<file path="src/rtl/turbo_pkg.sv">
// Shared sizing, state encoding and lane-wrap helper for the turbo lane dispatcher.
package turbo_pkg;

  localparam int NUM_TURBO = 16;
  localparam int NUM_BEATS = 25;
  localparam int SELW      = $clog2(NUM_TURBO);
  localparam int CNTW      = $clog2(NUM_BEATS);

  typedef enum logic {
    SEARCH = 1'b0,
    LOCK   = 1'b1
  } sched_state_t;

  function automatic logic [SELW-1:0] next_lane(input logic [SELW-1:0] lane);
    if (lane == SELW'(NUM_TURBO - 1)) return '0;
    return lane + 1'b1;
  endfunction

endpackage

</file>
<file path="src/rtl/turbo_rr_pick.sv">
// Rotating-priority encoder: first set req bit at or after start, wrapping past the top lane.
module turbo_rr_pick
  import turbo_pkg::*;
(
  input  logic [NUM_TURBO-1:0] req,
  input  logic [SELW-1:0]      start,
  output logic                 found,
  output logic [SELW-1:0]      idx
);

  // Scan from the farthest offset down so the nearest hit is written last and wins.
  always_comb begin
    found = 1'b0;
    idx   = start;
    for (int k = NUM_TURBO - 1; k >= 0; k--) begin
      int p;
      p = int'(start) + k;
      if (p >= NUM_TURBO) p = p - NUM_TURBO;
      if (req[SELW'(p)]) begin
        found = 1'b1;
        idx   = SELW'(p);
      end
    end
  end

endmodule

</file>
<file path="src/rtl/turbo_dispatch_sched.sv">
// Locks one ready, enabled decoder lane per turbo packet (round-robin) and forwards
// that packet's bus beats to it as a registered one-hot enable.
//
//   state  | meaning
//   SEARCH | no lane locked; pick next ready+enabled lane after last_grant
//   LOCK   | lane dec_sel owns the bus until NUM_BEATS beats have been forwarded
module turbo_dispatch_sched
  import turbo_pkg::*;
(
  input  logic                 clk_bus,
  input  logic                 rst_n,
  input  logic                 bus_en,
  output logic                 bus_ready,
  input  logic [NUM_TURBO-1:0] dec_ready,
  input  logic [NUM_TURBO-1:0] cfg_mask,
  output logic [NUM_TURBO-1:0] dec_en,
  output logic [SELW-1:0]      dec_sel,
  output logic                 pkt_done,
  output logic [31:0]          pkt_cnt,
  output logic                 err_beat
);

  sched_state_t   state;
  logic [CNTW-1:0] beat_cnt;
  logic [SELW-1:0] last_grant;

  logic            cand_found;
  logic [SELW-1:0] cand_idx;
  logic            last_beat;
  logic [NUM_TURBO-1:0] sel_onehot;

  turbo_rr_pick u_pick (
    .req   (dec_ready & ~cfg_mask),
    .start (next_lane(last_grant)),
    .found (cand_found),
    .idx   (cand_idx)
  );

  assign last_beat  = bus_en && (beat_cnt == CNTW'(NUM_BEATS - 1));
  assign sel_onehot = {{(NUM_TURBO-1){1'b0}}, 1'b1} << dec_sel;

  always_ff @(posedge clk_bus) begin
    if (!rst_n) begin
      state      <= SEARCH;
      beat_cnt   <= '0;
      last_grant <= SELW'(NUM_TURBO - 1);
      dec_sel    <= '0;
      bus_ready  <= 1'b0;
      dec_en     <= '0;
      pkt_done   <= 1'b0;
      pkt_cnt    <= '0;
      err_beat   <= 1'b0;
    end else begin
      case (state)
        SEARCH: begin
          dec_en   <= '0;
          pkt_done <= 1'b0;
          if (bus_en) err_beat <= 1'b1;
          if (cand_found) begin
            dec_sel   <= cand_idx;
            bus_ready <= 1'b1;
            state     <= LOCK;
          end else begin
            bus_ready <= 1'b0;
          end
        end
        LOCK: begin
          // bus_en alone marks a beat: upstream may still send one beat after ready falls.
          dec_en    <= bus_en ? sel_onehot : '0;
          pkt_done  <= last_beat;
          bus_ready <= dec_ready[dec_sel] && !last_beat;
          if (last_beat) begin
            beat_cnt   <= '0;
            last_grant <= dec_sel;
            pkt_cnt    <= pkt_cnt + 32'd1;
            state      <= SEARCH;
          end else if (bus_en) begin
            beat_cnt <= beat_cnt + 1'b1;
          end
        end
        default: state <= SEARCH;
      endcase
    end
  end

endmodule

</file>
<file path="config.mk">
export PLATFORM = ihp-sg13g2
export DESIGN_NAME = turbo_dispatch_sched
export DESIGN_NICKNAME = d
export VERILOG_FILES = /design/src/rtl/turbo_pkg.sv /design/src/rtl/turbo_rr_pick.sv /design/src/rtl/turbo_dispatch_sched.sv
export SDC_FILE = /design/constraint.sdc
export NUM_CORES = 1
export LEC_CHECK = 0
export ABC_CLOCK_PERIOD_IN_PS = 2200
export BUFFER_PORTS_ARGS = -buffer_cell sg13g2_buf_2
export CAP_MARGIN = 20
export CORE_UTILIZATION = 35
export DETAILED_ROUTE_END_ITERATION = 12
export GPL_TIMING_DRIVEN = 1
export RECOVER_POWER = 100
export REMOVE_ABC_BUFFERS = 1
export SYNTH_ARGS = -nofsm -noshare
export SYNTH_HDL_FRONTEND = slang
export SYNTH_SLANG_ARGS = --single-unit
</file>
<file path="constraint.sdc">
create_clock -name clk_bus -period 2.2 [get_ports clk_bus]
set_input_delay 0 -clock clk_bus [delete_from_list [all_inputs] [get_ports clk_bus]]
set_output_delay 0 -clock clk_bus [all_outputs]
set_load 0.03 [all_outputs]
</file>
<file path="ihp-sg13g2_excerpts/config.mk">
# Some lines of ihp-sg13g2/config.mk
# The design's config.mk overrides what is set with ?=.
export DONT_USE_CELLS += \
sg13g2_lgcp_1 \
sg13g2_sighold \
sg13g2_slgcp_1 \
sg13g2_dfrbp_2
export IO_PLACER_V ?= Metal2
export IO_PLACER_H ?= Metal3
export CORE_MARGIN ?= 17.5
export PLACE_DENSITY ?= 0.65
export MIN_ROUTING_LAYER    ?= Metal2
export MAX_ROUTING_LAYER    ?= Metal5
</file>
<file path="ihp-sg13g2_excerpts/tech.lef">
# Some lines of ihp-sg13g2/lef/sg13g2_tech.lef
LAYER Metal1
  TYPE ROUTING ;
  DIRECTION HORIZONTAL ;
  PITCH 0.42 ;
  WIDTH 0.16 ;
END Metal1
LAYER Metal2
  TYPE ROUTING ;
  DIRECTION VERTICAL ;
  PITCH 0.48 ;
  WIDTH 0.20 ;
END Metal2
LAYER Metal3
  TYPE ROUTING ;
  DIRECTION HORIZONTAL ;
  PITCH 0.42 ;
  WIDTH 0.20 ;
END Metal3
LAYER Metal4
  TYPE ROUTING ;
  DIRECTION VERTICAL ;
  PITCH 0.48 ;
  WIDTH 0.20 ;
END Metal4
LAYER Metal5
  TYPE ROUTING ;
  DIRECTION HORIZONTAL ;
  PITCH 0.42 ;
  WIDTH 0.20 ;
END Metal5
# Some lines of ihp-sg13g2/lef/sg13g2_stdcell.lef
SITE CoreSite
  CLASS CORE ;
  SIZE 0.48 BY 3.78 ;
END CoreSite
</file>
<file path="ihp-sg13g2_excerpts/setRC.tcl">
# Some lines of ihp-sg13g2/setRC.tcl
# Resistance in kohm and capacitance in pF, per um of wire. Final timing uses extracted values instead.
set_layer_rc -layer Metal2 -resistance 2.53519E-03 -capacitance 1.69121E-04
set_layer_rc -layer Metal3 -resistance 1.54329E-03 -capacitance 1.82832E-04
set_layer_rc -layer Metal4 -resistance 6.31424E-04 -capacitance 1.66454E-04
set_layer_rc -layer Metal5 -resistance 6.84051E-04 -capacitance 8.57431E-05
set_wire_rc -signal -resistance 2.07259E-03 -capacitance 1.73072E-04
set_wire_rc -clock -resistance 2.48603E-03 -capacitance 1.44812E-04
</file>
<file path="ihp-sg13g2_excerpts/cells.lib">
/* An excerpt, not the whole library; the values are those that the flow read. Cells: for some kinds
   of gate, the type with the most total area after synthesis of the first run. It also covers part
   of the worst setup path after layout of the first run. Some of that path's arcs have their delay
   table, in full. Of an arc's conditions, only those that set its delay on the path are kept.
   Further tables are examples, with their first few index points only. Other cells, attributes and
   tables are omitted. */
/* ihp-sg13g2/lib/sg13g2_stdcell_typ_1p20V_25C.lib */
library (sg13g2_stdcell_typ_1p20V_25C) {
  delay_model : table_lookup;
  capacitive_load_unit (1,pf);
  leakage_power_unit : "1pW";
  time_unit : "1ns";
  voltage_unit : "1V";
  nom_temperature : 25;
  nom_voltage : 1.2;
  operating_conditions (sg13g2_stdcell_typ_1p20V_25C) {
    process : 1;
    temperature : 25;
    voltage : 1.2;
  }
  lu_table_template (TIMING_DELAY_7x7ds1) {
    variable_1 : input_net_transition;
    variable_2 : total_output_net_capacitance;
  }
  power_lut_template (passive_POWER_7x1ds1) {
    variable_1 : input_transition_time;
  }
  cell (sg13g2_a22oi_1) {
    area : 10.8486;
    pin (Y) {
      direction : "output";
      function : "!((A1*A2)+(B1*B2))";
      max_capacitance : 0.3;
      timing () {
        related_pin : "A2";
        timing_sense : negative_unate;
        timing_type : combinational;
        when : "(A1 * B1)";
        cell_fall (TIMING_DELAY_7x7ds1) {
          index_1 ("0.0186, 0.0966, 0.174, 0.3294, 0.6408, 1.263, 2.5074");
          index_2 ("0.001, 0.0234, 0.039, 0.0648, 0.108, 0.18, 0.3");
          values ( \
            "0.0483823, 0.143352, 0.207556, 0.313234, 0.489833, 0.783476, 1.27286", \
            "0.0785711, 0.180684, 0.24529, 0.35105, 0.527692, 0.821877, 1.31111", \
            "0.0991092, 0.213344, 0.280313, 0.387183, 0.563914, 0.857796, 1.34772", \
            "0.128457, 0.267354, 0.341973, 0.455268, 0.635353, 0.929886, 1.41931", \
            "0.169431, 0.35269, 0.443231, 0.572798, 0.768603, 1.07312, 1.56514", \
            "0.22376, 0.479604, 0.596449, 0.759849, 0.99071, 1.33081, 1.84813", \
            "0.296955, 0.653392, 0.818748, 1.03711, 1.3335, 1.7479, 2.33821" \
          );
        }
      }
    }
    pin (A1) {
      direction : "input";
      capacitance : 0.00310361;
    }
    pin (A2) {
      direction : "input";
      capacitance : 0.00309569;
    }
    pin (B1) {
      direction : "input";
      capacitance : 0.00303787;
    }
    pin (B2) {
      direction : "input";
      capacitance : 0.00301539;
    }
  }
  cell (sg13g2_buf_8) {
    area : 23.5872;
    pin (X) {
      direction : "output";
      function : "A";
      max_capacitance : 2.4;
      timing () {
        related_pin : "A";
        timing_sense : positive_unate;
        timing_type : combinational;
        cell_fall (TIMING_DELAY_7x7ds1) {
          index_1 ("0.0186, 0.0966, 0.174, 0.3294, 0.6408, 1.263, 2.5074");
          index_2 ("0.001, 0.1872, 0.312, 0.5184, 0.864, 1.44, 2.4");
          values ( \
            "0.0630408, 0.128584, 0.164302, 0.222447, 0.319423, 0.480942, 0.749679", \
            "0.100198, 0.166951, 0.202729, 0.260967, 0.357986, 0.519298, 0.787991", \
            "0.124937, 0.193854, 0.229647, 0.287936, 0.384826, 0.546217, 0.814808", \
            "0.160674, 0.234479, 0.270332, 0.328381, 0.425315, 0.58644, 0.855168", \
            "0.209615, 0.292884, 0.329405, 0.386781, 0.483137, 0.643491, 0.912004", \
            "0.270826, 0.368124, 0.405768, 0.465241, 0.5607, 0.720198, 0.98756", \
            "0.347584, 0.465706, 0.509064, 0.569767, 0.666411, 0.82741, 1.09411" \
          );
        }
      }
    }
    pin (A) {
      direction : "input";
      capacitance : 0.00856578;
    }
  }
  cell (sg13g2_dfrbpq_1) {
    area : 48.9888;
    cell_leakage_power : 510.516;
    pin (Q) {
      direction : "output";
      function : "IQ";
      max_capacitance : 0.3;
    }
    pin (CLK) {
      direction : "input";
      capacitance : 0.00276968;
      internal_power () {
        rise_power (passive_POWER_7x1ds1) {
          index_1 ("0.0186, 0.0966, 0.174");
          values ( \
            "0.0110468, 0.0106605, 0.0106869" \
          );
        }
      }
    }
    pin (D) {
      direction : "input";
      capacitance : 0.00141962;
    }
    pin (RESET_B) {
      direction : "input";
      capacitance : 0.00508666;
    }
    ff (IQ,IQN) {
      clear : "RESET_B'";
      clocked_on : "CLK";
      next_state : "D";
    }
  }
  cell (sg13g2_mux4_1) {
    area : 38.1024;
    cell_leakage_power : 464.975;
    pin (X) {
      direction : "output";
      function : "(A0*(!S0*!S1))+(A1*(S0*!S1))+(A2*(!S0*S1))+(A3*(S0*S1))";
      max_capacitance : 0.3;
    }
    pin (A0) {
      direction : "input";
      capacitance : 0.0027824;
    }
    pin (A1) {
      direction : "input";
      capacitance : 0.00275974;
    }
    pin (A2) {
      direction : "input";
      capacitance : 0.00278105;
    }
    pin (A3) {
      direction : "input";
      capacitance : 0.00284281;
    }
    pin (S0) {
      direction : "input";
      capacitance : 0.00824878;
    }
    pin (S1) {
      direction : "input";
      capacitance : 0.00501805;
    }
  }
  cell (sg13g2_nor2_1) {
    area : 7.2576;
    cell_leakage_power : 82.9235;
    pin (Y) {
      direction : "output";
      function : "!(A+B)";
      max_capacitance : 0.3;
    }
    pin (A) {
      direction : "input";
      capacitance : 0.00304068;
    }
    pin (B) {
      direction : "input";
      capacitance : 0.00291906;
    }
  }
  cell (sg13g2_nor4_2) {
    area : 21.7728;
    pin (Y) {
      direction : "output";
      function : "!(A+B+C+D)";
      max_capacitance : 0.6;
      timing () {
        related_pin : "D";
        timing_sense : negative_unate;
        timing_type : combinational;
        cell_rise (TIMING_DELAY_7x7ds1) {
          index_1 ("0.0186, 0.0966, 0.174, 0.3294, 0.6408, 1.263, 2.5074");
          index_2 ("0.001, 0.0468, 0.078, 0.1296, 0.216, 0.36, 0.6");
          values ( \
            "0.0622659, 0.339914, 0.524625, 0.829638, 1.33947, 2.18925, 3.60652", \
            "0.0865372, 0.365531, 0.550956, 0.856861, 1.36738, 2.21835, 3.6346", \
            "0.10441, 0.392836, 0.578081, 0.88404, 1.39485, 2.24543, 3.66182", \
            "0.129409, 0.45039, 0.636735, 0.941819, 1.453, 2.30386, 3.72115", \
            "0.166101, 0.55329, 0.753328, 1.06395, 1.57442, 2.42375, 3.84058", \
            "0.220015, 0.705173, 0.942359, 1.28658, 1.81679, 2.66525, 4.07752", \
            "0.301002, 0.919793, 1.21571, 1.63282, 2.23821, 3.14494, 4.57077" \
          );
        }
      }
    }
    pin (A) {
      direction : "input";
      capacitance : 0.00575888;
    }
    pin (B) {
      direction : "input";
      capacitance : 0.00571716;
    }
    pin (C) {
      direction : "input";
      capacitance : 0.00567206;
    }
    pin (D) {
      direction : "input";
      capacitance : 0.00553397;
    }
  }
  cell (sg13g2_xnor2_1) {
    area : 14.5152;
    cell_leakage_power : 194.767;
    pin (Y) {
      direction : "output";
      function : "!(A^B)";
      max_capacitance : 0.3;
    }
    pin (A) {
      direction : "input";
      capacitance : 0.00562179;
    }
    pin (B) {
      direction : "input";
      capacitance : 0.00508831;
    }
  }
}
</file>
Use of the excerpt's cells after synthesis of the first run
- instances and area (library cell ; count ; area of all instances (um^2)):
    dfrbpq_1 ; 65 ; 3184.3
    mux4_1 ; 50 ; 1905.1
    nor2_1 ; 81 ; 587.9
    xnor2_1 ; 39 ; 566.1
    a22oi_1 ; 18 ; 195.3
    buf_8 ; 4 ; 94.3
    nor4_2 ; 2 ; 43.5
    other types (29) ; 390 ; 4069.7
    all cells ; 649 ; 10646.2

Slew, load and delay along the final worst setup path of the first run
Extracted parasitics: loads include the wires, and delays are computed at the effective capacitance, not at the whole load.
- kind: reg-to-reg
- launch clock arrival: 0.2883 ns
- arc by arc (library cell ; timing arc ; edges ; input wire delay (ns) ; input slew (ns) ; output load (pF) ; cell delay (ns)):
    dfrbpq_2 ; CLK->Q ; rise->rise ; 0.0000 ; 0.0271 ; 0.0262 ; 0.2109
    buf_1 ; A->X ; rise->rise ; 0.0002 ; 0.0645 ; 0.0184 ; 0.1204
    inv_4 ; A->Y ; rise->fall ; 0.0002 ; 0.0828 ; 0.0388 ; 0.0615
    buf_8 ; A->X ; fall->fall ; 0.0008 ; 0.0467 ; 0.0595 ; 0.0967
    mux4_1 ; S0->X ; fall->rise ; 0.0009 ; 0.0372 ; 0.0118 ; 0.2236
    mux4_1 ; A2->X ; rise->rise ; 0.0002 ; 0.0675 ; 0.0210 ; 0.2356
    nand4_1 ; B->Y ; rise->fall ; 0.0003 ; 0.1056 ; 0.0099 ; 0.1732
    nor4_2 ; D->Y ; fall->rise ; 0.0002 ; 0.1475 ; 0.0062 ; 0.1306
    nand4_1 ; B->Y ; rise->fall ; 0.0001 ; 0.1264 ; 0.0109 ; 0.1872
    o21ai_1 ; A1->Y ; fall->rise ; 0.0002 ; 0.1566 ; 0.0042 ; 0.1338
    buf_2 ; A->X ; rise->rise ; 0.0000 ; 0.0887 ; 0.0306 ; 0.1355
    a22oi_1 ; A2->Y ; rise->fall ; 0.0004 ; 0.0728 ; 0.0042 ; 0.0835
    a221oi_1 ; B2->Y ; fall->rise ; 0.0000 ; 0.0949 ; 0.0038 ; 0.1605
- arrival time: 2.2447 ns
- required time: 2.3498 ns
- path slack: 0.1051 ns

==> insert_results.sql, run 1 <==
INSERT INTO impl_metrics (metric_group, metric, value, unit) VALUES
('status', 'status', 'finished, violations left', ''),
('status', 'failed_checks', 'fanout limit', ''),
('drt', 'detailedRoute.firstPassIterationCount', '5', ''),
('logic_synthesis', 'synthesis.area', '10600', 'µm²'),
('setup_path', 'path_max_fanout', '8', ''),
('setup_path', 'worst_r2r_path_depth', '12', ''),
('floorplanning', 'die_height', '209', 'µm'),
('clocking', 'clkLatencyLatePin', '0.29', 'ns'),
('setup_path', 'cp.arrival', '2.24', 'ns'),
('placement', 'numPortBuffers', '89', ''),
('timing', 'final.min_clock_period', '2.09', 'ns'),
('floorplanning', 'initial_utilization', '0.360', ''),
('drt', 'number_of_vias_per_cell_after_detailed_routing', '6.37', ''),
('drt', 'drc', '0', ''),
('grt', 'grt_start_max_net_pins', '17', ''),
('timing', 'finalCritPeriodShare', '0.952', ''),
('setup_path', 'path_depth', '12', ''),
('setup_path', 'startpoint_types', 'flop', ''),
('job', 'drv_cap', '0', ''),
('setup_path', 'cp-end-kind', 'flop', ''),
('timing', 'finalSetupViolCount', '0', ''),
('cells_and_area', 'ratio_of_cells_with_drive_above_1_in_the_final_layout', '0.0986', ''),
('placement', 'dp.final_hpwl', '21.2', 'mm'),
('cells_and_area', 'final_layout_net_count', '904', ''),
('cells_and_area', 'fin_cells', '882', ''),
('setup_path', 'worst_setup_slack_for_register_to_register_paths', '0.11', 'ns'),
('drt', 'drt-wirelength-per-cell', '28.8', 'µm'),
('cells_and_area', 'fillCellCount', '1819', ''),
('drt', 'via_count', '5618', ''),
('setup_path', 'required', '2.35', 'ns'),
('grt', 'grt_first_pass_wirelength', '39.5', 'mm'),
('clocking', 'cts-buffers-inserted', '17', ''),
('logic_synthesis', 'netlist_top_cells_area', 'dfrbpq_1 (30%), mux4_1 (18%), mux2_1 (6.8%)', ''),
('setup_path', 'cp_slowest_stage_delay', '0.24', 'ns'),
('floorplanning', 'design.die.area', '43900', 'µm²'),
('clocking', 'ctsLongestPathBuffers', '2', ''),
('setup_path', 'timing.rr.end', 'dec_sel[1]$_SDFFE_PN0P_', ''),
('setup_path', 'cp-endpoint', 'dec_sel[1]$_SDFFE_PN0P_', ''),
('timing', 'drv_fanout', '1', ''),
('clocking', 'clkSlewWorstSetupHoldPaths', '0.03', 'ns'),
('logic_synthesis', 'ys_types', '36', ''),
('clocking', 'tritoncts', 'built', ''),
('setup_path', 'worstPathCellList', 'buf_1 -> inv_4 -> buf_8 -> mux4_1 -> mux4_1 -> nand4_1 -> nor4_2 -> nand4_1 -> o21ai_1 -> buf_2 -> a22oi_1 -> a221oi_1', ''),
('floorplanning', 'rows', '45', ''),
('timing', 'timing_hold_violations_final', '0', ''),
('drt', 'detail_route.iter0.violations', '309', ''),
('worst_hold_path', 'timing.hold.worst.class', 'reg -> reg', ''),
('timing', 'worst_clock_skew', '0.00877', 'ns'),
('grt', 'global_route.usage.total', '0.0772', ''),
('drt', 'detail-route-antenna-nets', '0', ''),
('logic_synthesis', 'ys_seq_area_frac', '0.299', ''),
('cells_and_area', 'antenna_diode_count', '0', ''),
('power', 'total_leakage_power', '1100', 'nW'),
('drt', 'drt_wl_total', '25.4', 'mm'),
('power', 'power.density_cell_area', '268', 'nW/µm²'),
('setup_path', 'critical-path-slowest-cell', 'mux4_1', ''),
('floorplanning', 'nWellTaps', '0', ''),
('logic_synthesis', 'ys_warn_count', '1', ''),
('floorplanning', 'core-area', '29600', 'µm²'),
('grt', 'number_of_global_route_vias_before_repair', '5736', ''),
('timing', 'worst_slew_margin_rel', '0.839', ''),
('logic_synthesis', 'post_synth.cell_area_avg', '16.4', 'µm²'),
('clocking', 'htree_num_levels', '4', ''),
('clocking', 'clock-sinks', '65', ''),
('logic_synthesis', 'synth_largest_type_area_fraction', '0.299', ''),
('timing', 'timing.final.max_slew_violations', '0', ''),
('cells_and_area', 'layout.cells.most_common_list', 'buf_1 (131), nor2_1 (80), tiehi (65)', ''),
('cells_and_area', 'mostFrequentLayoutCell', 'buf_1', ''),
('placement', 'gp_routability_congestion', '0.569', ''),
('clocking', 'clock_tree.root_cell', 'buf_8', ''),
('timing', 'max_freq', '477', 'MHz');
[worst min-delay path: cells and delay by family, from the launching register on]
family        cells  cell delay [ns]
xor+xnor          1             0.08
flops             1             0.19
simple gates      1             0.03
[synth_stat cells (all sizes together)]
master and count:
dfrbpq 65, or4 3, inv 21, or3 4, xor2 12, and3 4
and4 3, and2 20, tiehi 1, nand3 25, xnor2 39, nor2 81
a221oi 10, o21ai 27, nand4 24, nor4 6, nand2 40, buf 53
a22oi 18, mux2 40, mux4 50, nand3b 4, nor3 17, or2 7
a21oi 19, nand2b 27, a21o 8, nor2b 21
[layout make-up]
type | count | area [µm²] | area share
Clock buffer | 17 | 749 | 0.0575
Clock inverter | 15 | 81.6 | 0.00627
Inverter | 21 | 123 | 0.00947
Multi-Input combinational cell | 509 | 6810 | 0.522
Sequential cell | 65 | 3190 | 0.245
Tie cell | 65 | 472 | 0.0362
Timing Repair Buffer | 190 | 1610 | 0.123
[metal layers]
layer   GRT usage  part of all wire  routed length, µm
Metal2      0.189              0.49              12400
Metal5          0           0.00067                 17
Metal3      0.124              0.45              11500
Metal4    0.00340             0.059               1510
[cell families (layout without fill, tap and decap cells)]
group / count (synthesis) / after routing / synth area share
XOR/XNOR: 51 / 51 / 0.0695
multiplexers: 90 / 90 / 0.247
other: 1 / 65 / 0.000682
AO/OA/AOI/OAI: 82 / 82 / 0.0807
flip-flops: 65 / 65 / 0.299
AND/OR/NAND/NOR: 286 / 286 / 0.240
buffers and inverters: 74 / 243 / 0.0631
[through the flow]
step / TNS, ns / cell area (µm²) / hold WS (ns) / setup slack (ns) / total power (W)
2_1_floorplan: -4.40 / 10600 / 0.0807 / -0.909 / 0.00183
3_3_place_gp: 0 / 12100 / 0.209 / 0.0854 / 0.00195
3_5_place_dp: 0 / 12100 / 0.213 / 0.0850 / 0.00195
4_1_cts: 0 / 13000 / 0.323 / 0.0818 / 0.00351
5_1_grt: -0.0922 / 13000 / 0.355 / -0.0341 / 0.00360
6_report: 0 / 13000 / 0.332 / 0.105 / 0.00349
[flip-flops by register name (all words and copies together) (netlist names)]
name and flops:
err_beat 1, pkt_cnt 32, bus_ready 1, state 1, dec_en 16, beat_cnt 5
last_grant 4, dec_sel 4, pkt_done 1
[how the worst min path moves through the flow]
stage                                  to  slack [ns]  depth (start not counted)
4_1_cts              bus_ready$_SDFF_PN0_        0.32                          5
3_3_place_gp        err_beat$_SDFFE_PN0P_        0.21                          3
6_report         pkt_cnt[23]$_SDFFE_PN0P_        0.33                          2
3_5_place_dp        err_beat$_SDFFE_PN0P_        0.21                          3
5_1_grt          pkt_cnt[20]$_SDFFE_PN0P_        0.35                          2
2_1_floorplan  last_grant[0]$_SDFFE_PN1P_        0.08                          1
[power by group]
group          internal [W]  total, W  switching, W
clock network       0.00111   0.00154      0.000434
registers           0.00160   0.00162     0.0000137
logic              0.000146  0.000329      0.000182
total               0.00286   0.00349      0.000630
[repair_timing]
item,in CTS,in global routing
hold buffers,3,0
resized for setup,0,14
hold endpoints to repair,3,0
endpoints found under the setup margin,0,6
setup buffers,0,13
(Power assumes the default switching activity.)
==> run 2, diff against run 1 <==
--- a/config.mk
+++ b/config.mk
@@ -11,6 +11,7 @@
 export CORE_UTILIZATION = 35
 export DETAILED_ROUTE_END_ITERATION = 12
 export GPL_TIMING_DRIVEN = 1
+export PLACE_DENSITY_LB_ADDON = 0.08
 export RECOVER_POWER = 100
 export REMOVE_ABC_BUFFERS = 1
 export SYNTH_ARGS = -nofsm -noshare
==> run 2 against run 1 <==
  * The flow still finishes with violations (fanout limit)
  * Clock-buffer cell count unchanged
  * Worst hold slack worse by 0.051 ns
  * Final cell count is 0.45% higher
  * Flip-flop and latch count stayed put
  * Clock power barely moved
  * Global-route usage increased by 0.44 points
  * Setup slack got worse by 0.0047 ns
  * Wire length rose by 6.6%
  * Largest cell class unchanged
  * Highest routed layer is now Metal4
==> insert_results.sql, run 2 (same netlist as run 1, synthesis figures left out) <==
INSERT INTO impl_metrics (metric_group, metric, value, unit) VALUES
('timing', 'timing.hold.ws', '0.281', 'ns'),
('floorplanning', 'initial_utilization', '0.360', ''),
('drt', 'detail-route-antenna-nets', '0', ''),
('status', 'failed_checks', 'fanout limit', ''),
('cells_and_area', 'mostFrequentLayoutCell', 'buf_1', ''),
('clocking', 'cts-buffers-inserted', '17', ''),
('clocking', 'htree_num_levels', '4', ''),
('grt', 'grt_start_max_net_pins', '17', ''),
('floorplanning', 'ios', '90', ''),
('cells_and_area', 'multi_input_comb_area', '6790', 'µm²'),
('cells_and_area', 'final_layout_net_count', '908', ''),
('clocking', 'clock_tree.root_cell', 'buf_8', ''),
('setup_path', 'cpLargestDelayFamily', 'compound AO/OA/AOI/OAI gates', ''),
('drt', 'detail_route.iter0.violations', '333', ''),
('placement', 'dp_worst_setup_slack', '-0.0601', 'ns'),
('floorplanning', 'design.die.area', '43900', 'µm²'),
('worst_hold_path', 'timing.hold.worst.class', 'in -> reg', ''),
('setup_path', 'worstReg2RegStart', 'last_grant[1]$_SDFFE_PN1P_', ''),
('drt', 'route.metal3.wl', '11.7', 'mm'),
('timing', 'drv_fanout', '1', ''),
('cells_and_area', 'largest_register', 'pkt_cnt', ''),
('setup_path', 'path_max_fanout', '8', ''),
('setup_path', 'criticalPathCategory', 'reg -> reg', ''),
('cells_and_area', 'layout_top_registers', 'pkt_cnt x32, dec_en x16, beat_cnt x5', ''),
('power', 'ir_worst_vdd', '7.21', 'mV'),
('clocking', 'clkLatencyLatePin', '0.30', 'ns'),
('drt', 'detailedRoute.firstPassIterationCount', '4', ''),
('power', 'total_leakage_power', '1090', 'nW'),
('cells_and_area', 'fillCellCount', '1845', ''),
('clocking', 'clock-sinks', '65', ''),
('timing', 'worst_clock_skew', '0.0135', 'ns'),
('job', 'drv_cap', '0', ''),
('worst_hold_path', 'cell_depth_of_the_worst_hold_path', '4', ''),
('timing', 'final.min_clock_period', '2.10', 'ns'),
('clocking', 'ctsLongestPathBuffers', '2', ''),
('placement', 'dp.final_hpwl', '22.2', 'mm'),
('power', 'power.density_cell_area', '269', 'nW/µm²'),
('cells_and_area', 'largest_register_ffs', '32', ''),
('drt', 'metal4WireLength', '887', 'µm'),
('drt', 'number_of_vias_per_cell_after_detailed_routing', '6.43', ''),
('worst_hold_path', 'hold_wc_startpoint', 'bus_en', ''),
('timing', 'tightest_slew', '0.379', 'ns'),
('floorplanning', 'core-area', '29600', 'µm²'),
('cells_and_area', 'antenna_diode_count', '0', ''),
('floorplanning', 'fp.dieW', '209', 'µm'),
('floorplanning', 'rows', '45', ''),
('cells_and_area', 'final-seq-area', '3190', 'µm²'),
('placement', 'gp_routability_congestion', '0.551', ''),
('floorplanning', 'die_height', '209', 'µm'),
('clocking', 'tritoncts', 'built', ''),
('timing', 'max_freq', '476', 'MHz'),
('timing', 'timing.final.max_slew_violations', '0', ''),
('grt', 'global_route.usage.total', '0.0817', ''),
('setup_path', 'startpoint_types', 'flop', ''),
('setup_path', 'worst_setup_slack_for_register_to_register_paths', '0.10', 'ns'),
('drt', 'drt-wirelength-per-cell', '30.6', 'µm'),
('cells_and_area', 'ratio_of_cells_with_drive_above_1_in_the_final_layout', '0.102', ''),
('setup_path', 'cp.arrival', '2.25', 'ns'),
('cells_and_area', 'layout.cells.most_common_list', 'buf_1 (134), nor2_1 (80), tiehi (65)', ''),
('drt', 'drc', '0', ''),
('setup_path', 'worstPathCellList', 'o21ai_1 -> nand2b_2 -> buf_8 -> mux2_1 -> a22oi_1 -> and2_1 -> nand4_1 -> buf_2 -> o21ai_1 -> buf_2 -> a22oi_1 -> a221oi_1', ''),
('timing', 'final_critical_path_setup_slack', '0.100', 'ns'),
('setup_path', 'worst_r2r_path_depth', '12', ''),
('timing', 'finalSetupViolCount', '0', ''),
('drt', 'drt_wl_total', '27.1', 'mm'),
('setup_path', 'cp-end-kind', 'flop', ''),
('timing', 'timing_hold_violations_final', '0', ''),
('grt', 'grt_first_pass_wirelength', '41.1', 'mm'),
('drt', 'metal2_length', '14.4', 'mm'),
('cells_and_area', 'area_delta_synth_final', '22.8', '%'),
('setup_path', 'critical-path-slowest-cell', 'dfrbpq_2', ''),
('placement', 'numPortBuffers', '89', ''),
('grt', 'grt_remaining_overflow', '0', ''),
('grt', 'initial_antenna_violation_count', '0', ''),
('status', 'status', 'finished, violations left', ''),
('timing', 'setup_tns', '0', 'ns'),
('timing', 'finalCritPeriodShare', '0.954', ''),
('grt', 'number_of_global_route_vias_before_repair', '5791', ''),
('setup_path', 'cp_slowest_stage_delay', '0.25', 'ns'),
('clocking', 'clkSlewWorstSetupHoldPaths', '0.03', 'ns'),
('setup_path', 'timing.rr.end', 'dec_sel[1]$_SDFFE_PN0P_', ''),
('timing', 'worst_slew_margin_rel', '0.849', ''),
('floorplanning', 'nWellTaps', '0', ''),
('setup_path', 'critical_path.n_buffers_inverters', '3', ''),
('timing', 'setup_repair_after_global_routing_missed_its_margin', 'yes', ''),
('worst_hold_path', 'timing.hold.worst_endpoint', 'err_beat$_SDFFE_PN0P_', ''),
('setup_path', 'required', '2.35', 'ns'),
('drt', 'via_count', '5698', '');
## run 2: report_power, final
part / switching (W) / total (W) / internal [W]
Combinational: 0.000186 / 0.000333 / 0.000147
Clock: 0.000457 / 0.00157 / 0.00111
Sequential: 0.0000119 / 0.00162 / 0.00160
Total: 0.000654 / 0.00351 / 0.00286
## run 2: layout make-up
class | count | area share
inverters | 21 | 0.00972
flip-flops and latches | 65 | 0.244
clock inverters | 15 | 0.00625
repair buffers | 194 | 0.127
multi-input cells | 509 | 0.520
clock buffers | 17 | 0.0573
tie cells | 65 | 0.0361
## run 2: per-stage QoR
stage	instances	utilization	area, µm²	total power [W]
floorplan	660	-	10600	0.00183
global placement	835	0.410	12100	0.00195
detailed placement	835	0.410	12100	0.00195
CTS	870	0.439	13000	0.00354
global route	886	0.442	13100	0.00363
finish	886	0.442	13100	0.00351
## run 2: worst max path at each step
| stage | to | cells past startpoint | startpoint | slack (ns) |
|---|---|---|---|---|
| finish | dec_sel[1]$_SDFFE_PN0P_ | 12 | last_grant[1]$_SDFFE_PN1P_ | 0.10 |
| global route | dec_sel[1]$_SDFFE_PN0P_ | 14 | last_grant[0]$_SDFFE_PN1P_ | -0.02 |
| CTS | dec_sel[1]$_SDFFE_PN0P_ | 12 | last_grant[0]$_SDFFE_PN1P_ | 0.007 |
| detailed placement | dec_sel[1]$_SDFFE_PN0P_ | 10 | last_grant[1]$_SDFFE_PN1P_ | -0.06 |
| global placement | dec_sel[1]$_SDFFE_PN0P_ | 11 | last_grant[1]$_SDFFE_PN1P_ | -0.01 |
| floorplan | dec_sel[1]$_SDFFE_PN0P_ | 9 | last_grant[0]$_SDFFE_PN1P_ | -0.91 |
## run 2: what timing repair did
item                                    in CTS  in global routing
pin swaps                                    1                 12
hold endpoints to repair                     5                  0
hold buffers                                 2                  0
setup buffers                                1                 16
resized for setup                            3                 14
endpoints found under the setup margin       2                  9
## run 2: metal layers
layer   vias to the layer above  part of all wire  global-route usage
Metal1                     2845                 -                   -
Metal2                     2689              0.53               0.207
Metal3                      164              0.43               0.127
Metal4                        0             0.033             0.00180
Metal5                        -                 0                   0
## run 2: tightest hold or removal path: cells and delay by family
family,cells,cell delay (ns)
buffers and inverters,2,0.45
AO/OA/AOI/OAI,1,0.07
AND/OR/NAND/NOR,1,0.03
